`config.mk`:
```
export PLATFORM = asap7
export DESIGN_NAME = cache_line_fill_mem_flat
export DESIGN_NICKNAME = d
export VERILOG_FILES = /design/src/rtl/cache_line_fill_mem_pkg.sv /design/src/rtl/cache_line_fill_mem_if.sv /design/src/rtl/cache_line_fill_mem_mem_array.sv /design/src/rtl/cache_line_fill_mem.sv /design/src/flat_wrapper.sv
export SDC_FILE = /design/constraint.sdc
export NUM_CORES = 2
export LEC_CHECK = 0
export ABC_AREA = 0
export BUFFER_PORTS_ARGS = -buffer_cell BUFx3_ASAP7_75t_R
export CORE_MARGIN = 2
export CORE_UTILIZATION = 31
export CORNER = BC
export DETAILED_ROUTE_END_ITERATION = 12
export GPL_TIMING_DRIVEN = 0
export PLACE_DENSITY = 0.44
export SLEW_MARGIN = 30
export SYNTH_ARGS = -nofsm -noshare
export SYNTH_HDL_FRONTEND = slang
export SYNTH_SLANG_ARGS = --single-unit
```
`constraint.sdc`:
```
# times in ps, capacitances in fF
create_clock -name clk -period 330 [get_ports clk]
set_input_delay 16.5 -clock clk [delete_from_list [all_inputs] [get_ports clk]]
set_output_delay 16.5 -clock clk [all_outputs]
set_load 2 [all_outputs]
```
`src/rtl/cache_line_fill_mem_pkg.sv`:
```
// ============================================================================
// Module : cache_mem_pkg
// Brief  : Shared types and default sizing for the cache line-fill memory.
// Rev    : 1.0
// ============================================================================
`default_nettype none

package cache_mem_pkg;

   localparam int DEF_ADDR_W     = 8;
   localparam int DEF_DATA_W     = 8;
   localparam int DEF_LINE_WORDS = 4;
   localparam int DEF_LATENCY    = 3;
   localparam int OFF_W          = $clog2(DEF_LINE_WORDS);

   typedef enum logic [1:0] {
      IDLE  = 2'd0,
      WAIT  = 2'd1,
      BURST = 2'd2
   } fill_state_t;

endpackage

`default_nettype wire

```
`src/rtl/cache_line_fill_mem_if.sv`:
```
// ============================================================================
// Module : cache_line_fill_mem_if
// Brief  : Request/response bus between the cache miss path and backing memory.
// Rev    : 1.0
// ============================================================================
`default_nettype none

interface cache_line_fill_mem_if #(
   parameter int ADDR_W = 8,
   parameter int DATA_W = 8
);
   logic              req_valid;
   logic              req_ready;
   logic              req_we;
   logic [ADDR_W-1:0] req_addr;
   logic [DATA_W-1:0] req_wdata;
   logic              rsp_valid;
   logic              rsp_ready;
   logic [DATA_W-1:0] rsp_data;
   logic              rsp_last;
   logic              busy;

   modport master (
      output req_valid, req_we, req_addr, req_wdata, rsp_ready,
      input  req_ready, rsp_valid, rsp_data, rsp_last, busy
   );

   modport slave (
      input  req_valid, req_we, req_addr, req_wdata, rsp_ready,
      output req_ready, rsp_valid, rsp_data, rsp_last, busy
   );
endinterface

`default_nettype wire

```
`src/rtl/cache_line_fill_mem_mem_array.sv`:
```
// ============================================================================
// Module : mem_array
// Brief  : Register-file backing store, one sync write port, one comb read port.
// Rev    : 1.0
// ============================================================================
`default_nettype none

module mem_array #(
   parameter int ADDR_W = 8,
   parameter int DATA_W = 8
) (
   input  wire logic              clk,
   input  wire logic              we_i,
   input  wire logic [ADDR_W-1:0] waddr_i,
   input  wire logic [DATA_W-1:0] wdata_i,
   input  wire logic [ADDR_W-1:0] raddr_i,
   output logic      [DATA_W-1:0] rdata_o
);
   localparam int DEPTH = 2**ADDR_W;

   logic [DATA_W-1:0] words [DEPTH];

   // Each word powers up holding its own index; reset never touches contents.
   for (genvar i = 0; i < DEPTH; i++) begin : g_word
      logic [DATA_W-1:0] word_q = DATA_W'(i);

      always_ff @(posedge clk) begin
         if (we_i && (waddr_i == ADDR_W'(i))) begin
            word_q <= wdata_i;
         end
      end

      assign words[i] = word_q;
   end

   assign rdata_o = words[raddr_i];

endmodule

`default_nettype wire

```
`src/rtl/cache_line_fill_mem.sv`:
```
// ============================================================================
// Module : cache_line_fill_mem
// Brief  : Fixed-latency line-fill responder, critical word first, posted writes.
// Rev    : 1.0
// ============================================================================
`default_nettype none

module cache_line_fill_mem
   import cache_mem_pkg::*;
#(
   parameter int ADDR_W     = DEF_ADDR_W,
   parameter int DATA_W     = DEF_DATA_W,
   parameter int LINE_WORDS = DEF_LINE_WORDS,
   parameter int LATENCY    = DEF_LATENCY
) (
   input wire logic             clk,
   input wire logic             rst,
   cache_line_fill_mem_if.slave bus
);
   localparam int BEAT_W = $clog2(LINE_WORDS);
   localparam int LAT_W  = $clog2(LATENCY + 1);

   fill_state_t       state_q, state_d;
   logic [LAT_W-1:0]  lat_q, lat_d;
   logic [BEAT_W-1:0] beat_q, beat_d;
   logic [ADDR_W-1:0] rd_addr_q, rd_addr_d;
   logic              rsp_valid_q, rsp_valid_d;
   logic              rsp_last_q, rsp_last_d;
   logic [DATA_W-1:0] rsp_data_q, rsp_data_d;

   logic              mem_we;
   logic              load_beat;
   logic [DATA_W-1:0] mem_rdata;

   mem_array #(
      .ADDR_W (ADDR_W),
      .DATA_W (DATA_W)
   ) u_mem (
      .clk     (clk),
      .we_i    (mem_we),
      .waddr_i (bus.req_addr),
      .wdata_i (bus.req_wdata),
      .raddr_i (rd_addr_q),
      .rdata_o (mem_rdata)
   );

   always_ff @(posedge clk) begin
      if (rst) begin
         state_q     <= IDLE;
         lat_q       <= '0;
         beat_q      <= '0;
         rd_addr_q   <= '0;
         rsp_valid_q <= 1'b0;
         rsp_last_q  <= 1'b0;
         rsp_data_q  <= '0;
      end else begin
         state_q     <= state_d;
         lat_q       <= lat_d;
         beat_q      <= beat_d;
         rd_addr_q   <= rd_addr_d;
         rsp_valid_q <= rsp_valid_d;
         rsp_last_q  <= rsp_last_d;
         rsp_data_q  <= rsp_data_d;
      end
   end

   always_comb begin
      state_d     = state_q;
      lat_d       = lat_q;
      beat_d      = beat_q;
      rd_addr_d   = rd_addr_q;
      rsp_valid_d = rsp_valid_q;
      rsp_last_d  = rsp_last_q;
      rsp_data_d  = rsp_data_q;
      mem_we      = 1'b0;
      load_beat   = 1'b0;

      case (state_q)
         IDLE: begin
            if (bus.req_valid) begin
               if (bus.req_we) begin
                  mem_we = 1'b1;
               end else begin
                  state_d   = WAIT;
                  rd_addr_d = bus.req_addr;
                  lat_d     = '0;
                  beat_d    = '0;
               end
            end
         end
         WAIT: begin
            if (lat_q == LAT_W'(LATENCY - 1)) begin
               state_d   = BURST;
               lat_d     = '0;
               load_beat = 1'b1;
            end else begin
               lat_d = lat_q + 1'b1;
            end
         end
         BURST: begin
            if (rsp_valid_q && bus.rsp_ready) begin
               if (rsp_last_q) begin
                  state_d     = IDLE;
                  rsp_valid_d = 1'b0;
                  rsp_last_d  = 1'b0;
               end else begin
                  load_beat = 1'b1;
               end
            end
         end
         default: state_d = IDLE;
      endcase

      // rd_addr_q always points at the beat to load next; only the offset bits wrap.
      if (load_beat) begin
         rsp_valid_d = 1'b1;
         rsp_data_d  = mem_rdata;
         rsp_last_d  = (beat_q == BEAT_W'(LINE_WORDS - 1));
         beat_d      = beat_q + 1'b1;
         rd_addr_d   = {rd_addr_q[ADDR_W-1:BEAT_W], rd_addr_q[BEAT_W-1:0] + 1'b1};
      end
   end

   always_comb begin
      bus.req_ready = (state_q == IDLE);
      bus.busy      = (state_q != IDLE);
      bus.rsp_valid = rsp_valid_q;
      bus.rsp_last  = rsp_last_q;
      bus.rsp_data  = rsp_data_q;
   end

endmodule

`default_nettype wire

```
`src/flat_wrapper.sv`:
```
// flat-port wrapper written by rule: the top's interface ports become plain ports
module cache_line_fill_mem_flat import cache_mem_pkg::*;
#(
   parameter int ADDR_W     = DEF_ADDR_W,
   parameter int DATA_W     = DEF_DATA_W,
   parameter int LINE_WORDS = DEF_LINE_WORDS,
   parameter int LATENCY    = DEF_LATENCY
)
  (clk, rst, bus_req_valid, bus_req_we, bus_req_addr, bus_req_wdata, bus_rsp_ready, bus_req_ready, bus_rsp_valid, bus_rsp_data, bus_rsp_last, bus_busy);
  cache_line_fill_mem_if #(.ADDR_W(ADDR_W), .DATA_W(DATA_W)) bus_i ();
  input wire logic clk;
  input wire logic rst;
  input wire logic [$bits(bus_i.req_valid)-1:0] bus_req_valid;
  input wire logic [$bits(bus_i.req_we)-1:0] bus_req_we;
  input wire logic [$bits(bus_i.req_addr)-1:0] bus_req_addr;
  input wire logic [$bits(bus_i.req_wdata)-1:0] bus_req_wdata;
  input wire logic [$bits(bus_i.rsp_ready)-1:0] bus_rsp_ready;
  output wire logic [$bits(bus_i.req_ready)-1:0] bus_req_ready;
  output wire logic [$bits(bus_i.rsp_valid)-1:0] bus_rsp_valid;
  output wire logic [$bits(bus_i.rsp_data)-1:0] bus_rsp_data;
  output wire logic [$bits(bus_i.rsp_last)-1:0] bus_rsp_last;
  output wire logic [$bits(bus_i.busy)-1:0] bus_busy;
  assign bus_i.req_valid = bus_req_valid;
  assign bus_i.req_we = bus_req_we;
  assign bus_i.req_addr = bus_req_addr;
  assign bus_i.req_wdata = bus_req_wdata;
  assign bus_i.rsp_ready = bus_rsp_ready;
  assign bus_req_ready = bus_i.req_ready;
  assign bus_rsp_valid = bus_i.rsp_valid;
  assign bus_rsp_data = bus_i.rsp_data;
  assign bus_rsp_last = bus_i.rsp_last;
  assign bus_busy = bus_i.busy;
  cache_line_fill_mem #(.ADDR_W(ADDR_W), .DATA_W(DATA_W), .LINE_WORDS(LINE_WORDS), .LATENCY(LATENCY)) u_core (.clk(clk), .rst(rst), .bus(bus_i));
endmodule
```
`asap7_excerpts/config.mk`:
```
# Excerpt of asap7/config.mk
# A value set with ?= is a default, which the design's own settings replace.
export DONT_USE_CELLS          = *x1p*_ASAP7* *xp*_ASAP7*
export DONT_USE_CELLS          += SDF* ICG*
export IO_PLACER_H             ?= M4
export IO_PLACER_V             ?= M5
export MIN_ROUTING_LAYER       ?= M2
export MIN_CLK_ROUTING_LAYER   ?= M4
export MAX_ROUTING_LAYER       ?= M7
```
`asap7_excerpts/tech.lef`:
```
# Excerpt of asap7/lef/asap7_tech_1x_201209.lef
LAYER M1
  TYPE ROUTING ;
  DIRECTION VERTICAL ;
  PITCH 0.036 ;
  WIDTH 0.018 ;
END M1
LAYER M2
  TYPE ROUTING ;
  DIRECTION HORIZONTAL ;
  WIDTH 0.018 ;
  PITCH 0.045 0.036 ;
END M2
LAYER M3
  TYPE ROUTING ;
  DIRECTION VERTICAL ;
  PITCH 0.036 ;
  WIDTH 0.018 ;
END M3
LAYER M4
  TYPE ROUTING ;
  DIRECTION HORIZONTAL ;
  PITCH 0.048 ;
  WIDTH 0.024 ;
END M4
LAYER M5
  TYPE ROUTING ;
  DIRECTION VERTICAL ;
  PITCH 0.048 ;
  WIDTH 0.024 ;
END M5
LAYER M6
  TYPE ROUTING ;
  DIRECTION HORIZONTAL ;
  PITCH 0.064 ;
  WIDTH 0.032 ;
END M6
LAYER M7
  TYPE ROUTING ;
  DIRECTION VERTICAL ;
  PITCH 0.064 ;
  WIDTH 0.032 ;
  TYPE ROUTING ;
  DIRECTION VERTICAL ;
END M7
# Excerpt of asap7/lef/asap7sc7p5t_28_R_1x_220121a.lef
SITE asap7sc7p5t
  CLASS CORE ;
  SIZE 0.054 BY 0.270 ;
END asap7sc7p5t
```
`asap7_excerpts/setRC.tcl`:
```
# Excerpt of asap7/setRC.tcl
# kohm/um and fF/um, for estimates until the routed wires are extracted.
set_layer_rc -layer M2 -resistance 4.62311E-02 -capacitance 1.84542E-01
set_layer_rc -layer M3 -resistance 3.63251E-02 -capacitance 1.53955E-01
set_layer_rc -layer M4 -resistance 2.03083E-02 -capacitance 1.89434E-01
set_layer_rc -layer M5 -resistance 1.93005E-02 -capacitance 1.71593E-01
set_layer_rc -layer M6 -resistance 1.18619E-02 -capacitance 1.76146E-01
set_layer_rc -layer M7 -resistance 1.25311E-02 -capacitance 1.47030E-01
set_wire_rc -signal -resistance 3.23151E-02 -capacitance 1.73323E-01
set_wire_rc -clock -resistance 5.13971E-02 -capacitance 1.44549E-01
```
`asap7_excerpts/cells.lib`:
```
/* Excerpt of the cell library that the flow read, with its values unchanged. It holds, for a
   selection of cell families, the type with the most total area after synthesis. It also covers
   part of the worst setup path after layout. Some of that path's arcs have their delay table, with
   only the index points near the path's slews and loads. Of an arc's conditions, only those that
   set its delay on the path are kept. Further tables are examples, with their first few index
   points only. All files have the units and conditions of the first. Everything else is left out.
   */
/* asap7/lib/NLDM/asap7sc7p5t_AO_RVT_FF_nldm_211120.lib.gz */
library (asap7sc7p5t_AO_RVT_FF_nldm_211120) {
  delay_model : table_lookup;
  capacitive_load_unit (1,ff);
  leakage_power_unit : "1pW";
  time_unit : "1ps";
  voltage_unit : "1V";
  nom_temperature : 0;
  nom_voltage : 0.77;
  operating_conditions (PVT_0P77V_0C) {
    process : 1;
    temperature : 0;
    voltage : 0.77;
  }
  power_lut_template (power_template_7x7_x1) {
    variable_1 : input_transition_time;
    variable_2 : total_output_net_capacitance;
  }
  cell (AO21x1_ASAP7_75t_R) {
    area : 0.08748;
    leakage_power () {
      value : 82.0151;
    }
    pin (Y) {
      direction : output;
      function : "(A1 * A2) + (B)";
      max_capacitance : 46.08;
      internal_power () {
        related_pin : "B";
        when : "(!A1 * !A2)";
        rise_power (power_template_7x7_x1) {
          index_1 ("5, 10, 20");
          index_2 ("0.72, 1.44, 2.88");
          values ( \
            "0.124563, 0.130423, 0.135505", \
            "0.118582, 0.123404, 0.128664", \
            "0.11508, 0.119451, 0.125006" \
          );
        }
      }
    }
    pin (A1) {
      direction : input;
      capacitance : 0.620008;
    }
    pin (A2) {
      direction : input;
      capacitance : 0.634173;
    }
    pin (B) {
      direction : input;
      capacitance : 0.634463;
    }
  }
}
/* asap7/lib/NLDM/asap7sc7p5t_INVBUF_RVT_FF_nldm_220122.lib.gz */
library (asap7sc7p5t_INVBUF_RVT_FF_nldm_211120) {
  lu_table_template (delay_template_7x7_x1) {
    variable_1 : input_net_transition;
    variable_2 : total_output_net_capacitance;
  }
  cell (BUFx2_ASAP7_75t_R) {
    area : 0.0729;
    leakage_power () {
      value : 86.9786;
    }
    pin (Y) {
      direction : output;
      function : "A";
      max_capacitance : 92.16;
    }
    pin (A) {
      direction : input;
      capacitance : 0.577042;
    }
  }
  cell (BUFx3_ASAP7_75t_R) {
    area : 0.08748;
    pin (Y) {
      direction : output;
      function : "A";
      max_capacitance : 92.16;
      timing () {
        related_pin : "A";
        timing_sense : positive_unate;
        timing_type : combinational;
        cell_rise (delay_template_7x7_x1) {
          index_1 ("10, 20, 40, 80");
          index_2 ("2.88, 5.76, 11.52");
          values ( \
            "14.7776, 17.6644, 22.9715", \
            "17.495, 20.3944, 25.6585", \
            "21.1285, 24.0605, 29.4169", \
            "25.8579, 28.8689, 34.2457" \
          );
        }
      }
    }
    pin (A) {
      direction : input;
      capacitance : 0.693513;
    }
  }
}
/* asap7/lib/NLDM/asap7sc7p5t_OA_RVT_FF_nldm_211120.lib.gz */
library (asap7sc7p5t_OA_RVT_FF_nldm_211120) {
  lu_table_template (delay_template_7x7_x1) {
    variable_1 : input_net_transition;
    variable_2 : total_output_net_capacitance;
  }
  cell (OA33x2_ASAP7_75t_R) {
    area : 0.1458;
    pin (Y) {
      direction : output;
      function : "(A1 * B1) + (A1 * B2) + (A1 * B3) + (A2 * B1) + (A2 * B2) + (A2 * B3) + (A3 * B1) + (A3 * B2) + (A3 * B3)";
      max_capacitance : 92.16;
      timing () {
        related_pin : "A3";
        timing_sense : positive_unate;
        timing_type : combinational;
        when : "(!A1 * !A2 * B1 * B2 * !B3)";
        cell_fall (delay_template_7x7_x1) {
          index_1 ("20, 40, 80");
          index_2 ("5.76, 11.52");
          values ( \
            "40.1013, 48.3862", \
            "46.1339, 54.4148", \
            "55.9763, 64.3889" \
          );
        }
      }
    }
    pin (A1) {
      direction : input;
      capacitance : 0.578531;
    }
    pin (A2) {
      direction : input;
      capacitance : 0.549407;
    }
    pin (A3) {
      direction : input;
      capacitance : 0.613542;
    }
    pin (B1) {
      direction : input;
      capacitance : 0.612837;
    }
    pin (B2) {
      direction : input;
      capacitance : 0.593412;
    }
    pin (B3) {
      direction : input;
      capacitance : 0.648884;
    }
  }
}
/* asap7/lib/NLDM/asap7sc7p5t_SIMPLE_RVT_FF_nldm_211120.lib.gz */
library (asap7sc7p5t_SIMPLE_RVT_FF_nldm_250407) {
  lu_table_template (delay_template_7x7) {
    variable_1 : input_net_transition;
    variable_2 : total_output_net_capacitance;
  }
  cell (AND4x1_ASAP7_75t_R) {
    area : 0.10206;
    pin (Y) {
      direction : output;
      function : "(A * B * C * D)";
      max_capacitance : 46.08;
      timing () {
        related_pin : "C";
        timing_sense : positive_unate;
        timing_type : combinational;
        cell_fall (delay_template_7x7) {
          index_1 ("10, 20, 40, 80");
          index_2 ("0.72, 1.44");
          values ( \
            "13.2282, 15.187", \
            "16.1292, 18.114", \
            "20.1537, 22.2116", \
            "25.5857, 27.7904" \
          );
        }
      }
    }
    pin (A) {
      direction : input;
      capacitance : 0.65759;
    }
    pin (B) {
      direction : input;
      capacitance : 0.613859;
    }
    pin (C) {
      direction : input;
      capacitance : 0.612111;
    }
    pin (D) {
      direction : input;
      capacitance : 0.630056;
    }
  }
  cell (NOR2x1_ASAP7_75t_R) {
    area : 0.08748;
    cell_leakage_power : 45.8729;
    leakage_power () {
      value : 45.8729;
    }
    pin (Y) {
      direction : output;
      function : "(!A * !B)";
      max_capacitance : 46.08;
    }
    pin (A) {
      direction : input;
      capacitance : 1.08944;
    }
    pin (B) {
      direction : input;
      capacitance : 1.10419;
    }
  }
}
/* asap7/lib/NLDM/asap7sc7p5t_SEQ_RVT_FF_nldm_220123.lib */
library (asap7sc7p5t_SEQ_RVT_FF_nldm_220123) {
  lu_table_template (delay_template_7x7) {
    variable_1 : input_net_transition;
    variable_2 : total_output_net_capacitance;
  }
  power_lut_template (passive_power_template_7x1) {
    variable_1 : input_transition_time;
  }
  cell (DFFHQNx1_ASAP7_75t_R) {
    area : 0.2916;
    leakage_power () {
      value : 150.698;
    }
    pin (QN) {
      direction : output;
      function : "IQN";
      max_capacitance : 46.08;
    }
    pin (CLK) {
      direction : input;
      capacitance : 0.52201;
      internal_power () {
        when : "(!D * !QN)";
        fall_power (passive_power_template_7x1) {
          index_1 ("5, 10, 20");
          values ( \
            "0.729938, 0.724046, 0.718802" \
          );
        }
      }
    }
    pin (D) {
      direction : input;
      capacitance : 0.62135;
    }
    ff (IQN,IQNN) {
      clocked_on : "CLK";
      next_state : "!D";
    }
  }
  cell (DFFHQNx2_ASAP7_75t_R) {
    area : 0.30618;
    pin (QN) {
      direction : output;
      function : "IQN";
      max_capacitance : 92.16;
      timing () {
        related_pin : "CLK";
        timing_sense : non_unate;
        timing_type : rising_edge;
        cell_fall (delay_template_7x7) {
          index_1 ("10, 20");
          index_2 ("5.76, 11.52");
          values ( \
            "52.0612, 61.8517", \
            "54.794, 64.5851" \
          );
        }
      }
    }
    pin (CLK) {
      direction : input;
      capacitance : 0.521959;
    }
    pin (D) {
      direction : input;
      capacitance : 0.621553;
    }
    ff (IQN,IQNN) {
      clocked_on : "CLK";
      next_state : "!D";
    }
  }
}
```
Yosys cells after proc, flatten, opt, wreduce, memory -nomap -nowiden
Cells that the tools add are included.
- bits in registers: 2072
- bits in latches: 0
- output and inout bits: 12
- memory bits (writable): 0
- bits in read-only memories: 0
- word-level logic and storage cells: 841
- memories: 0
- magnitude comparators: 1
- div/mod/pow operators: 0
- bitwise gates (word level): 3
- reduce and logical (&&, ||, !) cells: 272
- multiply operators: 0
- equal/unequal tests: 265
- shift operators: 0
- mux-type cells: 33
- add/subtract/negate cells: 3
- operators with widths (kind ; number):
    $eq 8x8->1 const B ; 128
    $eq 8x7->1 const B ; 64
    $logic_and 1x1->1 ; 257
    $eq 8x6->1 const B ; 32
    $eq 8x5->1 const B ; 16
    $bmux 8 s8 ; 1
    $eq 8x4->1 const B ; 8
    $eq 8x3->1 const B ; 4
    $mux 2 ; 14
    $eq 8x2->1 const B ; 2
    $mux 8 ; 2
    $reduce_bool 2->1 ; 7
    $mux 1 ; 13
    $ge 9x9->1 const B ; 1
    $not 8->9 ; 1
    $reduce_and 3->1 ; 3
    $eq 8x1->1 const B ; 1
    $logic_not 8->1 ; 1
    $ne 2x1->1 const B ; 4
    $add 2x1->2 const B ; 3
    $eq 2x2->1 const B ; 3
    $pmux 2 s3 ; 1
    $reduce_and 5->1 ; 1
    $ne 2x2->1 const B ; 2
    other kinds (7) ; 8

Longest topological paths before layout
- word-level depth: 5
- gate-level depth with buffers: 11

Modules after synthesis
Synthesis repeated with hierarchy kept, for this count alone.
- cells, all modules: 10852
- area total of the unflattened synthesis: 1400.161 µm²
- modules (own cells, without submodules) (module ; instances ; sequential area each (µm²) ; cells each ; area each (µm²)):
    mem_array ; 1 ; 597.197 ; 10727 ; 1384.444
    cache_line_fill_mem ; 1 ; 6.998 ; 125 ; 15.717

Least setup slack after synthesis
No wires, ideal clock.
- path kind: register -> register
- start: reg u_core.rd_addr_q[2]
- end: reg u_core.rsp_data_q[1], in the netlist u_core.bus.rsp_data[1]
- slack: 87.0 ps
- stages on the path, launching flop included: 10
- setup time: 8.9 ps
- data required time: 321.1 ps
- path buffers: 2
- arrival: 234.0 ps
- path through: DFFHQNx1 -> INVx2 -> AND2x2 -> BUFx2 -> BUFx2 -> AO221x1 -> OA221x2 -> OA33x2 -> AND4x1 -> OR3x1
- longest elaborated chain between the ends: 4
- ends and longest elaborated chain (what ; RTL line ; source):
    start: declaration ; cache_line_fill_mem.sv:26 ; logic [ADDR_W-1:0] rd_addr_q, rd_addr_d;
    start signal: assignment ; cache_line_fill_mem.sv:60 ; rd_addr_q <= rd_addr_d;
    $not 8->9 (not written as such) ; cache_line_fill_mem_mem_array.sv:36 ; assign rdata_o = words[raddr_i];
    $bmux 8 s8 ; cache_line_fill_mem_mem_array.sv:36 ;
    $mux 8 (not written as such) (2 in a row) ; cache_line_fill_mem_mem_array.sv:36 ;
    end signal: assignment ; cache_line_fill_mem.sv:63 ; rsp_data_q <= rsp_data_d;
    end: declaration ; cache_line_fill_mem.sv:29 ; logic [DATA_W-1:0] rsp_data_q, rsp_data_d;
Every way passes these cells. The select of a mux whose other input is x is not followed.
A chain may end at the register's enable or synchronous reset.

Worst setup path in the final report
- start: reg u_core.rd_addr_q[1]
- end: reg u_core.rsp_data_q[2], in the netlist u_core.bus.rsp_data[2]
The elaborated chain is that of the path after synthesis.

The excerpt's cells in the synthesized netlist
- instances and area (cell ; number ; area (µm²)):
    DFFHQNx1 ; 2072 ; 604.195
    AO21x1 ; 2359 ; 206.365
    NOR2x1 ; 2090 ; 182.833
    BUFx2 ; 855 ; 62.330
    BUFx3 ; 199 ; 17.409
    OA33x2 ; 48 ; 6.998
    AND4x1 ; 18 ; 1.837
    other types (23) ; 2827 ; 324.624
    total ; 10468 ; 1406.591

Cell delays on the worst setup path of the routed design
Extracted parasitics: loads include the wires, and delays are computed at the effective capacitance, not at the whole load.
- path kind: register -> register
- launch clock arrival: 108.4 ps
- arcs (cell ; timing arc ; edges ; wire delay to the input (ps) ; input slew (ps) ; output load (fF) ; cell delay (ps) ; arrival at the output (ps)):
    DFFHQNx2 ; CLK to QN ; rise to fall ; 0.0 ; 13.3 ; 5.88 ; 52.2 ; 160.6
    INVx2 ; A to Y ; fall to rise ; 2.3 ; 31.1 ; 5.81 ; 18.7 ; 181.6
    BUFx3 ; A to Y ; rise to rise ; 0.5 ; 24.4 ; 8.12 ; 22.8 ; 204.9
    BUFx4f ; A to Y ; rise to rise ; 1.2 ; 20.9 ; 26.47 ; 24.5 ; 230.6
    BUFx12f ; A to Y ; rise to rise ; 28.2 ; 95.7 ; 16.43 ; 24.8 ; 283.5
    BUFx3 ; A to Y ; rise to rise ; 13.7 ; 45.6 ; 3.62 ; 22.1 ; 319.3
    AOI211x1 ; A1 to Y ; rise to fall ; 1.5 ; 12.9 ; 1.57 ; 16.1 ; 337.0
    OA221x2 ; B1 to Y ; fall to fall ; 0.3 ; 25.5 ; 5.65 ; 32.4 ; 369.7
    OA33x2 ; A3 to Y ; fall to fall ; 4.1 ; 25.9 ; 5.97 ; 41.2 ; 415.0
    AND4x1 ; C to Y ; fall to fall ; 2.4 ; 27.3 ; 0.80 ; 17.8 ; 435.2
    OR3x1 ; A to Y ; fall to fall ; 0.0 ; 7.4 ; 0.68 ; 18.4 ; 453.7
- arrival: 453.7 ps
- data required time: 436.8 ps
- slack: -16.9 ps

==> metrics.md <==
| Metric | Value |
|---|---|
| Remaining DRCs | 0 |
| PwrDens | ~15000 nW/um2 |
| R2R setup slack | -17 ps |
| Starting Density | 31.22% |
| PortBufs | 23 |
| Delay-heaviest family, CP | buffers and inverters |
| Final-report max-slew violation count | 0 |
| First-pass GRT wire length | 89.05 mm |
| #FFs+latches synth | 2072 |
| Crit-path max cell delay | 52 ps |
| Clock Skew | 14.90 ps |
| Final Worst Setup Slack | -16.88 ps |
| Vias per Instance | between 10 and 15 |
| GP Congestion | about 0.7 |
| Launch point of the critical path | u_core.rd_addr_q[1]$_SDFFE_PP0P_ |
| H-tree Lvls | 3 |
| Status | complete, but fails checks |
| Slew HR | between 30% and 40% |
| Pin count of the biggest net entering global routing | 24 |
| Fin Setup TNS | -108.8 ps |
| Commonest non-fill, non-tap cell in the layout | AO21x1 |
| FFs w/ async S/R, synth | 0% |
| Share of cells above drive strength 1 | 28.45% |
| Final Hold Fails | 0 |
| Vias | 117.0k |
| Clock insertion delay at the later pin of the skew report | 119 ps |
| Comb pwr share | 14.4% |
| Total CTS buffers | 119 |
| Average cell area after synthesis | 0.1344 um2 |
| Critical Path AT | 454 ps |
| Clk root buf | BUFx16f |
| CP endpoint kind | register |
| Flop pwr share | between 40 and 50% |
| Worst Min Path Start | bus_req_wdata[7] |
| Die Y | 71.36 um |
| Crit path cell chain | INVx2, BUFx3, BUFx4f, BUFx12f, BUFx3, AOI211x1, OA221x2, OA33x2, AND4x1, OR3x1 |
| RSZ-0062 raised after global routing | yes |
| Largest fanout on the critical path | 10 |
| # diodes | 0 |
| Buffers and inverters on the worst path | 5 |
| Synth unique cells | 30 |
| Number of global-route vias before repair | between 80k and 90k |
| Max IR drop VDD | 7.532 mV |
| Syn Nets | 10.49k |
| Worst reg-to-reg path cell count | 10 |
| WL per Instance | 6.268 um |
| Total power | approximately 23 mW |
| Internal power | between 15 and 20 mW |
| CP dominant cell by count | BUFx3 |
| Clock sink count | 2072 |
| DRT iter0 DRCs | between 2k and 3k |
| Final setup violation count | 8 |
| CTS tree | built |
| Worst Setup Path Type | register to register |
| Synthesis-to-finish area growth | 8.041% |
| Most frequent cells in the layout | AO21x1 (2357), NOR2x1 (2090), DFFHQNx1 (2070) |
| Leakage | 1042 nW |
| Final ANT Viol Nets | 0 |
| Worst-margin pin slew | 196.5 ps |
| YS warnings | 1 |
| Nets | 10.82k |
| Maxcap violations | 0 |
| Reg clk slew, reported paths | 15 ps |
| CORE AREA | 4505 um2 |
| Switching Power | 6.167 mW |
| FF-to-FF Start | u_core.rd_addr_q[1]$_SDFFE_PP0P_ |
| Worst Setup Start Kind | register |
| Post-DP HPWL | 53.10 mm |
| DRT Pass-1 Iters | 5 |
| Final wirelength | 72.94 mm |
| Worst EP required | 437 ps |
| Top FF cell, synth | DFFHQNx1 |
| Slowest cell on crit path | DFFHQNx2 |
| Max Buffers Root-to-Sink | 4 |
| Post-Syn Area | 1407 um2 |
| Seq/Total Area, Yosys | a little over two fifths |
| Clk network pwr share | 40.9% |
| Failing checks | setup timing |
| Global-route usage over all layers | approximately 16% |
| Sw frac | a little over a quarter |
| Worst Hold Endpoint | u_core.u_mem.g_word[2].word_q[7]$_DFFE_PP_ |
| Final global-route overflow total | 0 |
| Tmin final | between 300 and 400 ps |
| I/O Pins | 33 |
| R2R Path End | u_core.bus.rsp_data[2]$_SDFFE_PP0P_ |
| Hold WC Path Type | input port to register |
| FP Rows | 248 |
| Final period util | 105.1% |
| Worst hold stages | 7 |
| DIE AREA | 5092 um2 |
| Syn Inst Count | 10.47k |
| Fmax | between 2000 and 3000 MHz |
| Die Wd | between 70 and 80 um |
[sequential cells by signal (all words and copies together) (netlist names)]
signal and cells:
u_core.lat_q 2, u_core.bus.rsp_valid 1, u_core.beat_q 2, u_core.bus.rsp_data 8, u_core.rd_addr_q 8, u_core.u_mem.g_word.word_q 2048, u_core.bus.rsp_last 1, u_core.state_q 2
[power groups by stage]
stage	combinational, mW	clock (mW)	sequential, mW
2_1_floorplan	2.13	0	10.7
3_3_place_gp	3.12	0	10.8
3_5_place_dp	3.13	0	10.8
4_1_cts	3.21	9.49	10.4
5_1_grt	3.35	9.76	10.4
6_report	3.37	9.54	10.4
[cells by family (layout without fill, tap and decap cells)]
group,Yosys count,after routing,share of synthesized area (%)
simple gates,3497,3497,21.94
flops,2072,2072,42.95
buf+inv,1159,1582,6.302
compound gates,3740,3740,28.80
[per-stage QoR]
step | std cells | utilization [%] | setup WS [ps] | hold slack, ps | cell area [um2]
floorplan | 10470 | - | 87.04 | 11.23 | 1407
finish | 11640 | 33.73 | -16.88 | 20.09 | 1520
global placement | 11240 | 31.75 | -61.51 | 27.75 | 1430
detailed placement | 11240 | 31.75 | -59.79 | 27.83 | 1430
CTS | 11610 | 33.56 | -1.279 | 0.1662 | 1512
global route | 11640 | 33.73 | -9.673 | 13.23 | 1520
[cell usage after synthesis (16+ instances only)]
library cell  count  share of area, %
AND2x2          371               2.3
AND2x4           41              0.42
AND3x1          175               1.1
AND4x1           18              0.13
AO211x2          32              0.53
AO21x1         2359                15
AO221x1         192               2.0
AO33x2           22              0.23
AOI211x1        256               3.2
BUFx2           855               4.4
BUFx3           199               1.2
BUFx4f           21              0.17
BUFx6f           16              0.17
DFFHQNx1       2072                43
INVx1            61              0.19
NAND2x1         141              0.88
NOR2x1         2090                13
OA211x2         299               2.5
OA221x2          96               1.6
OA33x2           48              0.50
OAI21x1         418               3.5
OR2x2           648               4.0
[area by class of cell]
type                       instances  area (um2)
multi-input combinational       7237       714.7
timing repair buffer             207       16.85
clock inverter                    31       3.558
tap                              746       21.75
clock buffer                     186       62.93
inverter                          63       2.858
sequential                      2072       604.2
fill                           20470        2986
buffer                          1095       92.86
[how the worst max path moves through the flow]
stage / endpoint / cells past startpoint
floorplan: u_core.bus.rsp_data[1]$_SDFFE_PP0P_ / 9
detailed placement: u_core.bus.rsp_data[7]$_SDFFE_PP0P_ / 9
CTS: u_core.bus.rsp_data[5]$_SDFFE_PP0P_ / 10
global route: u_core.bus.rsp_data[5]$_SDFFE_PP0P_ / 11
global placement: u_core.bus.rsp_data[7]$_SDFFE_PP0P_ / 9
finish: u_core.bus.rsp_data[2]$_SDFFE_PP0P_ / 10
[worst register-to-register path: cells and delay by family (launching register included)]
family	cells	stage delay, ps
simple gates	2	39
flops	1	52
buf+inv	5	159
compound gates	3	96
[what timing repair did]
| action | CTS | global route |
|---|---|---|
| hold buffers | 148 | 0 |
| pin swaps | 34 | 66 |
| gates resized for setup | 161 | 125 |
| endpoints found under the hold margin | 1780 | 0 |
| cloned | 1 | 2 |
| setup buffers | 6 | 27 |
| setup endpoints to repair | 8 | 12 |
[layer usage]
layer	wire length (um)	vias up	track usage, %
M7	25	-	0.03436
M6	90	9	0.05408
M5	4262	90	5.676
M4	11710	1582	10.01
M3	31900	11220	30.54
M2	24950	67720	33.86
M1	-	36340	-
Note: power is estimated with default switching activity, not from simulation.
